$ cat src/rtl/dff_using_tff_reg.sv
// Multi-bit register built only from T flip-flop cells, exposing LOAD/TOGGLE/COUNT/CLEAR
// commands over a valid/ready handshake, with a saturating toggle-activity counter.
module dff_using_tff_reg #(
  parameter int WIDTH  = 8,
  parameter int TCNT_W = 16
) (
  input  logic              clk,
  input  logic              rst,
  input  logic              cmd_valid,
  output logic              cmd_ready,
  input  logic [1:0]        cmd_op,
  input  logic [WIDTH-1:0]  cmd_data,
  input  logic [7:0]        cmd_len,
  output logic [WIDTH-1:0]  Q,
  output logic [WIDTH-1:0]  t_vec,
  output logic              busy,
  output logic              done,
  input  logic              tcnt_clr,
  output logic [TCNT_W-1:0] toggle_cnt
);

  typedef enum logic [1:0] {
    IDLE  = 2'd0,
    COUNT = 2'd1,
    DONE  = 2'd2
  } state_t;

  localparam logic [1:0] OP_LOAD   = 2'b00;
  localparam logic [1:0] OP_TOGGLE = 2'b01;
  localparam logic [1:0] OP_CLEAR  = 2'b11;
  localparam int         PC_W      = $clog2(WIDTH + 1);

  state_t              state_reg, state_next;
  logic [7:0]          remaining_reg, remaining_next;
  logic [WIDTH-1:0]    q_reg;
  logic [WIDTH-1:0]    t;
  logic [WIDTH-1:0]    inc_t;
  logic [WIDTH-1:0]    t_vec_reg;
  logic [TCNT_W-1:0]   tcnt_reg, tcnt_next;
  logic [TCNT_W:0]     tcnt_sum;
  logic [PC_W-1:0]     t_pop;
  logic                accept;

  assign cmd_ready = (state_reg == IDLE) && !rst;
  assign accept    = cmd_valid && cmd_ready;

  // One T cell per bit; the increment vector is the classic synchronous-counter carry chain.
  genvar gi;
  generate
    for (gi = 0; gi < WIDTH; gi++) begin : g_tcell
      always_ff @(posedge clk) begin
        if (rst) begin
          q_reg[gi] <= 1'b0;
        end else begin
          q_reg[gi] <= q_reg[gi] ^ t[gi];
        end
      end

      if (gi == 0) begin : g_lsb
        assign inc_t[gi] = 1'b1;
      end else begin : g_upper
        assign inc_t[gi] = &q_reg[gi-1:0];
      end
    end
  endgenerate

  always_comb begin
    state_next     = state_reg;
    remaining_next = remaining_reg;
    t              = '0;
    case (state_reg)
      IDLE: begin
        if (accept) begin
          state_next = DONE;
          case (cmd_op)
            OP_LOAD:   t = cmd_data ^ q_reg;
            OP_TOGGLE: t = cmd_data;
            OP_CLEAR:  t = q_reg;
            default: begin
              if (cmd_len != 8'd0) begin
                remaining_next = cmd_len;
                state_next     = COUNT;
              end
            end
          endcase
        end
      end
      COUNT: begin
        t              = inc_t;
        remaining_next = remaining_reg - 8'd1;
        if (remaining_reg == 8'd1) begin
          state_next = DONE;
        end
      end
      DONE:    state_next = IDLE;
      default: state_next = IDLE;
    endcase
  end

  always_comb begin
    t_pop = '0;
    for (int i = 0; i < WIDTH; i++) begin
      t_pop = t_pop + PC_W'(t[i]);
    end
  end

  // Carry out of the widened sum means the counter would pass its ceiling.
  assign tcnt_sum = {1'b0, tcnt_reg} + (TCNT_W + 1)'(t_pop);

  always_comb begin
    tcnt_next = tcnt_reg;
    if (tcnt_clr) begin
      tcnt_next = '0;
    end else if (tcnt_sum[TCNT_W]) begin
      tcnt_next = '1;
    end else begin
      tcnt_next = tcnt_sum[TCNT_W-1:0];
    end
  end

  always_ff @(posedge clk) begin
    if (rst) begin
      state_reg     <= IDLE;
      remaining_reg <= 8'd0;
      t_vec_reg     <= '0;
      tcnt_reg      <= '0;
    end else begin
      state_reg     <= state_next;
      remaining_reg <= remaining_next;
      t_vec_reg     <= t;
      tcnt_reg      <= tcnt_next;
    end
  end

  assign Q          = q_reg;
  assign t_vec      = t_vec_reg;
  assign busy       = (state_reg != IDLE);
  assign done       = (state_reg == DONE);
  assign toggle_cnt = tcnt_reg;

endmodule

$ cat config.mk
export PLATFORM = asap7
export DESIGN_NAME = dff_using_tff_reg
export DESIGN_NICKNAME = d
export VERILOG_FILES = /design/src/rtl/dff_using_tff_reg.sv
export SDC_FILE = /design/constraint.sdc
export NUM_CORES = 1
export LEC_CHECK = 0
export ABC_AREA = 1
export BUFFER_PORTS_ARGS = -buffer_cell BUFx2_ASAP7_75t_R
export CAP_MARGIN = 10
export CORE_UTILIZATION = 63
export CORNER = TC
export CTS_BUF_LIST = BUFx8_ASAP7_75t_R
export DETAILED_ROUTE_END_ITERATION = 10
export GPL_ROUTABILITY_DRIVEN = 1
export PLACE_DENSITY = 0.93
export SETUP_SLACK_MARGIN = 40.0
export SLEW_MARGIN = 25
export SYNTH_ARGS = -nofsm -noshare
export SYNTH_HDL_FRONTEND = slang
export SYNTH_SLANG_ARGS = --single-unit
$ cat constraint.sdc
# times in ps, capacitances in fF
create_clock -name clk -period 2060 [get_ports clk]
set_input_delay 412 -clock clk [delete_from_list [all_inputs] [get_ports clk]]
set_output_delay 412 -clock clk [all_outputs]
set_load 3 [all_outputs]
==> out/results.env, run 1 <==
REPORT.FINAL.HOLD_VIOL_COUNT=0
TIMING.SETUP.CRITICAL_PATH_CLASS='in2reg'
VIA_PER_INST=6.71
TIMING.CRITICAL_PATH.BUF_INV=6
HOLD_START='toggle_cnt[15]$_SDFF_PP0_'
CTS_RESIZED=0
START_UTIL_PCT=65.7
DRT_FIRST_PASS_ITERS=3
WORST_CLOCK_SKEW_PS=2.76
SETUP_VIOL=0
CRITICAL_PATH.REG2REG.STARTPOINT='state_reg[1]$_SDFFE_PP0P_'
FP-ROW-COUNT=29
CRITICAL_PATH_ENDPOINT_CATEGORY='flop'
MOST_COMMON_CELL_AFTER_LAYOUT_FILL_AND_TAPS_ASIDE='INVx1'
R2R-END='toggle_cnt[1]$_SDFF_PP0_'
SYNTH.YOSYS.SEQ_AREA_SHARE_PCT=29.4
PLACE_CONGESTION=0.553
TOTALNEGATIVESETUPSLACK_PS=0
PORT-BUFFER-COUNT=56
GRT_MAX_DEGREE=20
CRIT_PATH_CELL_TRACE='BUFx2 > NOR2x2 > AND2x4 > INVx1 > OR3x1 > NAND2x1 > INVx1 > FAx1 > INVx1 > FAx1 > FAx1 > INVx1 > FAx1 > AND2x2 > INVx1 > OAI21x1 > OAI21x1 > AOI21x1 > OR3x1 > AOI21x1'
CTSROOTBUFFERMASTER='BUFx8'
HOLDWS_PS=54.1
FINAL_CELL_MIX='63 x INVx1, 56 x BUFx2, 42 x DFFHQNx1'
FIN_CRIT_SH_PCT=53.8
SYN_AVG_CELL_AREA_UM2=0.117
VDD_DROP_MAX_mV=0.533
GRT_PASS1_VIAS=2974
GRT_PASS1_WL_UM=1260
DESIGN.PORTCOUNT=57
TIMING.CRITICAL_PATH.MAX_DELAY_FAMILY='adder cells'
NUMBER_OF_DISTINCT_LIBRARY_CELLS_AFTER_SYNTHESIS=34
POSTSYNTH.TOPFLOPCELL='DFFHQNx1'
DIE_H_UM=10.1
CLKTRANSATPATHREGS_PS=16
TIMING.CRITICAL_PATH.FANOUT_MAX=16
PORTION_OF_SYNTHESIZED_CELL_AREA_OCCUPIED_BY_THE_LEADING_CELL_TYPE_PCT=29.4
POSTLAYOUTCOREUTIL_PCT=74.4
MAXCLOCKFREQUENCY_GHz=0.902
DRT.ANTENNA.VIOLATING_NETS=0
MAXSLEWVIOLCOUNT=0
DRIVE_GT1_SHARE_PCT=31.5
DPL_CELL_AREA_UM2=46.2
OUTCOME='finished, final reports clean'
CTS_SETUP_BUFFERS=0
CRITPATHLAUNCH='rst'
SLOWEST_DELAY_PS=89
CTS.HTREE.LEVELS=2
MAX_SLEW.WORST_PIN.SLEW_PS=160
TOTAL_LEAKAGE_POWER_nW=42.4
CRITPATHCAPTURE='toggle_cnt[1]$_SDFF_PP0_'
CTSLONGESTPATHBUFFERS=2
VIAS=3114
NUMNETS_FINAL=432
DETAIL_ROUTE.DRC_VIOLATIONS=0
FLOORPLAN.CORE_AREA_UM2=63.4
M2_TRACK_UTILIZATION_FROM_GLOBAL_ROUTING_PCT=19.8
CRIT_REQUIRED_PS=2091
CRITICAL_PATH_ARRIVAL_PS=1139
MAXSLEWHEADROOM_PCT=50.0
SETUP.WORST_PATH.START_CLASS='primary input'
ASYNC_FLOP_SHARE_PCT=0
WORST_PATH_MAX_DELAY_CELL='OR3x1'
GRT_OVERFLOW_TOTAL=0
FLOORPLAN.DIE_AREA_UM2=103
REG2REG_SETUP_SLACK_PS=1277
PERIOD_MINUS_SLACK_PS=1108
PLACE_HPWL_UM=616
ANTENNA_CELLS_INSERTED=0
DRT-TOTAL-WL_UM=753
SYNTHESIS.NETS=383
DRTITER0DRC=71
CTS.SINKS=42
SYNTH_CELLS=356
GRTUSAGEM4_PCT=3.08
POWER-PER-CELL-AREA_mW_PER_MM2=1320
WARNINGS_SYNTHESIS=1
TOP_USAGE_LAYER='M3'
WORST_HOLD_PATH_TYPE='reg2reg'
DIE_W_UM=10.1
CRITICAL-PATH-TOP-CELL-BY-COUNT='INVx1'
CLOCK_TREE_FROM_TRITONCTS='done'
FINALINSTANCEAREA_UM2=47.2
UNREPAIRED_SETUP_ENDPOINTS_AFTER_GLOBAL_ROUTING='no'
YOSYS-TOP-CELLS-AREA='DFFHQNx1 29%, AOI21x1 9.0%, INVx1 6.4%'
NUMCTSBUFFERS=5
GRT_UTIL_ALL_LAYERS_PCT=9.48
R2R.WORST_PATH.CELLS=20
HOLD_PATH_DEPTH=1
WORST-PATH-STAGES=20
CTS.HOLD.BUFFERS_ADDED=0
GRT_UTIL_M3_PCT=20.3
MAX_CAP_VIOL_COUNT=0
SYN_TO_FINAL_GROWTH_PCT=13.3
CELL_ACCOUNTING_FOR_THE_MOST_SYNTHESIZED_AREA='DFFHQNx1'
POST_SYNTH_INSTANCE_AREA_UM2=41.7
FLIP_FLOP_COUNT_OF_THE_LARGEST_REGISTER_ALL_COPIES_AND_WORDS_ADDED=16
DRT-WIRELENGTH-PER-CELL_UM=1.62
CLK-INSERTION-DELAY-LATE_PS=48
SYNTH.FF_LATCH_COUNT=42
[kinds of logic (layout without fill, tap and decap cells)]
kind of cell               Yosys count  in the layout  synth area share [%]
adders and majority gates            6              6                  2.76
AOI/OAI and AO/OA                   96             96                  25.0
and+or+nand+nor                    115            115                  26.3
DFF                                 42             42                  29.4
xor gates and xnor gates            16             16                  6.16
buffers and inverters               81            131                  10.4
[power breakdown]
part	leakage [nW]	internal [mW]	switching (mW)
combinational	31.8	0.00764	0.00994
clock	1.32	0.00865	0.00797
sequential	9.27	0.0263	0.00152
total	42.4	0.0426	0.0194
[synth_stat cells (2+ instances only)]
master    count
FAx1          5
OR3x1        12
BUFx2        12
OA211x2       7
OA21x2       11
AND2x2       17
XNOR2x2       2
AND3x1       13
AND5x1        4
INVx2         5
NOR2x1       25
OAI21x1      19
OR4x1         5
XOR2x2       14
NAND3x1       4
AOI21x1      32
NOR2x2        4
AO21x1       24
DFFHQNx1     42
NAND2x1      25
INVx1        61
[layer usage]
metal / share of wire [%] / vias to the layer above / routed length, um
M1: - / 1239 / -
M2: 35 / 1634 / 263
M3: 51 / 202 / 385
M4: 10 / 39 / 79
M5: 3.3 / 0 / 25
M6: 0 / 0 / 0
M7: 0 / - / 0
[per-stage QoR]
step	std cells	setup slack [ps]	power [mW]
floorplan	356	983	0.0434
global placement	456	928	0.0459
detailed placement	456	911	0.0463
CTS	464	957	0.0623
global route	464	927	0.0637
finish	464	952	0.0621
[layout make-up]
type	count	area, um2
tap	58	1.69
multi-input combinational	233	25.1
sequential	42	12.2
fill	339	16.2
clock buffer	5	0.875
clock inverter	3	0.160
inverter	67	3.05
timing repair buffer	56	4.08
[how the worst min path moves through the flow]
stage	slack (ps)	to
final	54	toggle_cnt[15]$_SDFF_PP0_
after global routing	58	toggle_cnt[15]$_SDFF_PP0_
after detailed placement	54	toggle_cnt[15]$_SDFF_PP0_
after CTS	54	toggle_cnt[15]$_SDFF_PP0_
after global placement	53	toggle_cnt[15]$_SDFF_PP0_
after floorplan	52	toggle_cnt[15]$_SDFF_PP0_
Note: power is estimated with default switching activity, not from simulation.
==> inputs of run 2 (changes only) <==
- CORE_UTILIZATION: 63 -> 58
- PLACE_DENSITY: 0.93 -> 0.87
- clock period: 2060 -> 1120 ps (I/O delays scaled with it)
==> out/results.env, run 2 (synthesis gave the netlist of run 1 again) <==
OUTCOME='finished, final reports clean'
PORT-BUFFER-COUNT=56  # unchanged
FIN_CRIT_SH_PCT=82.6
GRT_MAX_DEGREE=20  # unchanged
SLOWEST_DELAY_PS=88  # about the same
GRT_UTIL_ALL_LAYERS_PCT=8.27  # -1.2 points
CRIT_PATH_CELL_TRACE='BUFx2 > NOR2x2 > AND2x4 > INVx1 > OR3x1 > NAND2x1 > INVx1 > FAx1 > INVx1 > FAx1 > FAx1 > INVx1 > FAx1 > AND2x2 > INVx1 > OAI21x1 > OAI21x1 > AOI21x1 > OR3x1 > AOI21x1'
CRITICAL-PATH-TOP-CELL-BY-COUNT='INVx1'
DIE_H_UM=10.5  # +3.4%
DRTITER0DRC=31  # -56%
NUMNETS_FINAL=432  # unchanged
MAXSLEWHEADROOM_PCT=50.8  # +0.82 points
DRT.ANTENNA.VIOLATING_NETS=0  # unchanged
CLKTRANSATPATHREGS_PS=15  # about the same
START_UTIL_PCT=59.1  # -6.6 points
SYN_TO_FINAL_GROWTH_PCT=13.7
FINAL_CRITICAL_PATH_SETUP_SLACK_PS=195  # -757 ps
FLOORPLAN.DIE_AREA_UM2=110  # +6.9%
CTS_SETUP_BUFFERS=0  # unchanged
DRT-WIRELENGTH-PER-CELL_UM=1.55  # -4.6%
ANTENNA_CELLS_INSERTED=0  # unchanged
GRT_PASS1_VIAS=2984  # +0.34%
GRT_PASS1_WL_UM=1220  # -3.1%
TIMING.CRITICAL_PATH.MAX_DELAY_FAMILY='adder cells'
CLK-INSERTION-DELAY-LATE_PS=48  # about the same
FLOORPLAN.CORE_AREA_UM2=70.5  # +11%
WORST_HOLD_PATH_TYPE='reg2reg'
POWER-PER-CELL-AREA_mW_PER_MM2=2460  # +87%
TOTALNEGATIVESETUPSLACK_PS=0  # unchanged
M3_WIRELENGTH_UM=372  # -3.4%
M4WIRELENGTH_UM=59  # -25%
TIMING.CRITICAL_PATH.FANOUT_MAX=16  # unchanged
MOST_COMMON_CELL_AFTER_LAYOUT_FILL_AND_TAPS_ASIDE='INVx1'
NUMCTSBUFFERS=5  # unchanged
CTS.SINKS=42  # unchanged
R2R.WORST_PATH.CELLS=20  # unchanged
DIE_W_UM=10.5  # +3.4%
WORST_CLOCK_SKEW_PS=2.43  # -0.333 ps
FINALINSTANCEAREA_UM2=47.4  # +0.43%
SETUP_VIOL=0  # unchanged
WORST_PATH_MAX_DELAY_CELL='OR3x1'
CLOCK_TREE_FROM_TRITONCTS='done'
VIAS=3062  # -1.7%
HOLD_PATH_DEPTH=1  # unchanged
TOTAL_LEAKAGE_POWER_nW=42.6  # +0.44%
POST-LAYOUT-TOTAL-POWER_mW=0.116  # +88%
TIMING.SETUP.CRITICAL_PATH_CLASS='in2reg'
CRITICAL_PATH_ENDPOINT_CATEGORY='flop'
WIRE_LENGTH_ON_M2_UM=258  # -1.9%
REPORT.FINAL.HOLD_VIOL_COUNT=0  # unchanged
FP-ROW-COUNT=31  # +6.9%
PLACE_CONGESTION=0.587  # +6.1%
MAXCLOCKFREQUENCY_GHz=1.08
GRT_OVERFLOW_TOTAL=0  # unchanged
VDD_DROP_MAX_mV=0.926  # +74%
SETUP.WORST_PATH.START_CLASS='primary input'
POSTLAYOUTCOREUTIL_PCT=67.2  # -7.2 points
DRT-TOTAL-WL_UM=723  # -4.0%
DRT_FIRST_PASS_ITERS=3  # unchanged
CTSROOTBUFFERMASTER='BUFx8'
FILLCELLCOUNT=381  # +12%
WORST-PATH-STAGES=20  # unchanged
CTS.HTREE.LEVELS=2  # unchanged
CRIT_REQUIRED_PS=1151  # -940 ps
DPL_CELL_AREA_UM2=46.3  # +0.25%
DPL_WORST_SLACK_PS=151  # -760 ps
FINAL_CELL_MIX='61 x INVx1, 56 x BUFx2, 42 x DFFHQNx1'
VIA_PER_INST=6.56  # -2.3%
CTSLONGESTPATHBUFFERS=2  # unchanged
DETAIL_ROUTE.DRC_VIOLATIONS=0  # unchanged
TIMING.CRITICAL_PATH.BUF_INV=6  # unchanged
FLIP_FLOP_COUNT_OF_THE_LARGEST_REGISTER_ALL_COPIES_AND_WORDS_ADDED=16  # unchanged
PLACE_HPWL_UM=583  # -5.3%
MAX_SLEW.WORST_PIN.SLEW_PS=157  # -2.64 ps
CTS.HOLD.BUFFERS_ADDED=0  # unchanged
PERIOD_MINUS_SLACK_PS=925
CTS_RESIZED=0  # unchanged
DRIVE_GT1_SHARE_PCT=31.9  # +0.32 points
MAX_CAP_VIOL_COUNT=0  # unchanged
MAXSLEWVIOLCOUNT=0  # unchanged
DESIGN.PORTCOUNT=57  # unchanged
UNREPAIRED_SETUP_ENDPOINTS_AFTER_GLOBAL_ROUTING='no'
CRITICAL_PATH_ARRIVAL_PS=956  # -183 ps
-- run 2: changes by cell type in the layout (fill, tap and decap cells not counted), sizes merged --
cell,delta
INV,-2
BUF,+1
-- run 2: worst register-to-register path, stage by stage (launching register included) --
cell      delay, ps
DFFHQNx1         76
NAND2x2          21
NOR2x2           14
AND2x4           27
INVx1            23
OR3x1            37
NAND2x1          20
INVx1            23
FAx1             81
INVx1            20
FAx1             63
FAx1             84
INVx1            21
FAx1             35
AND2x2           38
INVx1            12
OAI21x1          12
OAI21x1          24
AOI21x1          26
OR3x1            88
AOI21x1          29
-- run 2: final cells by class --
cell class / instances / area (um2) / area share [%]
clock buffer: 6 / 1.05 / 2.21
clock inverter: 1 / 0.0729 / 0.154
inverter: 67 / 3.05 / 6.43
multi-input combinational: 233 / 25.1 / 52.9
sequential: 42 / 12.2 / 25.8
tap: 62 / 1.81 / 3.81
timing repair buffer: 56 / 4.08 / 8.61
-- run 2: stage by stage --
step | hold slack (ps) | cells
after floorplan | 52.0 | 356
after global placement | 53.2 | 460
after global routing | 55.7 | 467
after CTS | 54.0 | 467
after detailed placement | 53.9 | 460
final | 53.6 | 467
-- run 2: power by group --
group	total, mW	switching, mW	internal [mW]	leakage [nW]
Sequential	0.0513	0.00282	0.0485	9.27
Clock	0.0328	0.0143	0.0185	1.51
Combinational	0.0323	0.0182	0.0141	31.8
-- run 2: routing by layer --
| metal | track usage (%) | part of all wire, % |
|---|---|---|
| M7 | 0 | 0 |
| M6 | 0 | 0 |
| M5 | 2.83 | 4.6 |
| M4 | 2.61 | 8.2 |
| M3 | 17.6 | 51 |
| M2 | 17.0 | 36 |
-- run 2: path summary, 6_finish.rpt --
check	from	to	slack, ps
hold reg to reg	toggle_cnt[15]$_SDFF_PP0_	toggle_cnt[15]$_SDFF_PP0_	54
setup reg to reg	state_reg[1]$_SDFFE_PP0P_	toggle_cnt[6]$_SDFF_PP0_	331
hold / removal	toggle_cnt[15]$_SDFF_PP0_	toggle_cnt[15]$_SDFF_PP0_	54
setup / recovery	rst	toggle_cnt[6]$_SDFF_PP0_	195
==> inputs of run 3 (changes only) <==
- clock period: 1120 -> 890 ps (I/O delays scaled with it)
==> out/results.env, run 3 (synthesis gave the netlist of run 1 again) <==
OUTCOME='finished, final reports clean'
CTSROOTBUFFERMASTER='BUFx8'
GRT_UTIL_ALL_LAYERS_PCT=8.31  # +0.043 points
VDD_DROP_MAX_mV=1.15  # +24%
DRT-TOTAL-WL_UM=734  # +1.5%
CRITICAL_PATH.REG2REG.STARTPOINT='state_reg[1]$_SDFFE_PP0P_'
PLACE_CONGESTION=0.556  # -5.3%
SETUP_VIOL=0  # unchanged
GRT_PASS1_VIAS=2998  # +0.47%
SETUP.WORST_PATH.START_CLASS='primary input'
MULTIINPUTGATEAREA_UM2=25.1  # unchanged
DRT_FIRST_PASS_ITERS=4  # +1
FLIP_FLOP_COUNT_OF_THE_LARGEST_REGISTER_ALL_COPIES_AND_WORDS_ADDED=16  # unchanged
TIMING.CRITICAL_PATH.FANOUT_MAX=8  # -8
R2R.WORST_PATH.CELLS=21  # +5.0%
DETAIL_ROUTE.DRC_VIOLATIONS=0  # unchanged
MAX_SLEW.WORST_PIN.SLEW_PS=157  # -0.721 ps
TOTAL_LEAKAGE_POWER_nW=43.3  # +1.7%
WORST_HOLD_PATH_TYPE='reg2reg'
SYN_TO_FINAL_GROWTH_PCT=14.9
LAYOUT.AREA.SEQ_UM2=12.2  # unchanged
CLOCK_TREE_FROM_TRITONCTS='done'
VIAS=3130  # +2.2%
REG2REG_SETUP_SLACK_PS=139  # -191 ps
M4WIRELENGTH_UM=63  # +6.8%
M3_WIRELENGTH_UM=371  # -0.27%
WORST_PATH_MAX_DELAY_CELL='FAx1'
PORT-BUFFER-COUNT=56  # unchanged
FIN_CRIT_SH_PCT=91.5
NUMCTSBUFFERS=5  # unchanged
CTS.SINKS=42  # unchanged
MOST_COMMON_CELL_AFTER_LAYOUT_FILL_AND_TAPS_ASIDE='INVx1'
POWER-PER-CELL-AREA_mW_PER_MM2=3090  # +26%
CTS_RESIZED=0  # unchanged
DIE_W_UM=10.5  # unchanged
WORST_CLOCK_SKEW_PS=2.44  # +0.0101 ps
CRITICAL_PATH_ENDPOINT_CATEGORY='flop'
CRITICAL_PATH_ARRIVAL_PS=847  # -110 ps
FILLCELLCOUNT=392  # +2.9%
MAXSLEWHEADROOM_PCT=51.0  # +0.23 points
WIRE_LENGTH_ON_M2_UM=264  # +2.3%
TIMING.SETUP.CRITICAL_PATH_CLASS='in2reg'
FLOORPLAN.DIE_AREA_UM2=110  # unchanged
SLOWEST_DELAY_PS=85  # -3 ps
PERIOD_MINUS_SLACK_PS=815
NUMNETS_FINAL=437  # +1.2%
CRIT_PATH_CELL_TRACE='BUFx2 > INVx1 > OA211x2 > AO21x1 > OR3x1 > NAND2x1 > INVx1 > FAx1 > INVx1 > FAx1 > FAx1 > INVx1 > FAx1 > AND2x2 > INVx1 > OAI21x1 > OAI21x1 > AOI21x1 > OR3x1 > BUFx3 > AOI21x1'
MAXCLOCKFREQUENCY_GHz=1.23
CRITPATHCAPTURE='toggle_cnt[3]$_SDFF_PP0_'
CTS.HTREE.LEVELS=2  # unchanged
GRT_PASS1_WL_UM=1220  # unchanged
TOTALNEGATIVESETUPSLACK_PS=0  # unchanged
DRT-WIRELENGTH-PER-CELL_UM=1.55  # +0.23%
DRT.ANTENNA.VIOLATING_NETS=0  # unchanged
START_UTIL_PCT=59.1  # unchanged
UNREPAIRED_SETUP_ENDPOINTS_AFTER_GLOBAL_ROUTING='no'
R2R-END='toggle_cnt[3]$_SDFF_PP0_'
PLACE_HPWL_UM=590  # +1.1%
VIA_PER_INST=6.62  # +0.92%
CRITICAL-PATH-TOP-CELL-BY-COUNT='INVx1'
CLK-INSERTION-DELAY-LATE_PS=48  # about the same
DRTITER0DRC=74  # +140%
CTS_SETUP_BUFFERS=0  # unchanged
FINAL_CRITICAL_PATH_SETUP_SLACK_PS=75.5  # -119 ps
CRIT_REQUIRED_PS=922  # -229 ps
REPORT.FINAL.HOLD_VIOL_COUNT=0  # unchanged
GRT_MAX_DEGREE=20  # unchanged
CRITPATHLAUNCH='cmd_op[0]'
CTSLONGESTPATHBUFFERS=2  # unchanged
FP-ROW-COUNT=31  # unchanged
DESIGN.PORTCOUNT=57  # unchanged
FLOORPLAN.CORE_AREA_UM2=70.5  # unchanged
GRT_OVERFLOW_TOTAL=0  # unchanged
CTS.HOLD.BUFFERS_ADDED=0  # unchanged
DIE_H_UM=10.5  # unchanged
MAXSLEWVIOLCOUNT=0  # unchanged
ANTENNA_CELLS_INSERTED=0  # unchanged
MAX_CAP_VIOL_COUNT=0  # unchanged
CLKTRANSATPATHREGS_PS=16  # about the same
DPL_WORST_SLACK_PS=33.0  # -118 ps
DRIVE_GT1_SHARE_PCT=32.6  # +0.75 points
FINAL_CELL_MIX='62 x INVx1, 56 x BUFx2, 42 x DFFHQNx1'
HOLD_START='toggle_cnt[15]$_SDFF_PP0_'
-- run 3: cell count changes in the layout (fill, tap and decap cells not counted), sizes merged --
cell,before,now
INV,68,69
BUF,62,67
-- run 3: metrics by stage --
| stage | hold WS [ps] | instance area (um2) | power, mW | std cells | util [%] |
|---|---|---|---|---|---|
| after global routing | 55.5 | 47.9 | 0.152 | 473 | 67.9 |
| after CTS | 53.7 | 47.9 | 0.148 | 473 | 67.9 |
| after global placement | 53.1 | 46.7 | 0.107 | 465 | 66.3 |
| final | 52.9 | 47.9 | 0.148 | 473 | 67.9 |
| after detailed placement | 53.6 | 46.7 | 0.107 | 465 | 66.3 |
| after floorplan | 52.0 | 41.7 | 0.100 | 356 | - |
-- run 3: layer usage --
layer	up-vias	GRT usage (%)	share of wire, %
M4	51	2.46	8.6
M5	0	3.17	4.6
M7	-	0	0
M6	0	0	0
M1	1249	-	-
M2	1641	17.0	36
M3	189	17.7	51
-- run 3: area by class of cell --
type | instances | share of cell area [%]
Clock inverter | 2 | 0.213
Tap cell | 62 | 3.78
Multi-Input combinational cell | 233 | 52.4
Timing Repair Buffer | 61 | 9.44
Inverter | 67 | 6.37
Clock buffer | 6 | 2.19
Sequential cell | 42 | 25.6
-- run 3: report_power, final --
group	switching [mW]	leakage [nW]	internal [mW]
Combinational	0.0233	32.6	0.0179
Clock	0.0187	1.51	0.0234
Sequential	0.00350	9.27	0.0609
Total	0.0454	43.3	0.102
-- run 3: worst min path at each step --
stage,slack (ps),cells after the start,to
3_3_place_gp,53,1,toggle_cnt[15]$_SDFF_PP0_
2_1_floorplan,52,1,toggle_cnt[15]$_SDFF_PP0_
6_report,53,1,toggle_cnt[15]$_SDFF_PP0_
5_1_grt,56,1,toggle_cnt[15]$_SDFF_PP0_
4_1_cts,54,1,toggle_cnt[15]$_SDFF_PP0_
3_5_place_dp,54,1,toggle_cnt[15]$_SDFF_PP0_
-- run 3: critical path, delay by kind of cell --
kind | cells | cell delay (ps)
and+or+nand+nor | 4 | 126
AOI/OAI and AO/OA | 6 | 138
adders and majority gates | 4 | 257
buffers and inverters | 7 | 143
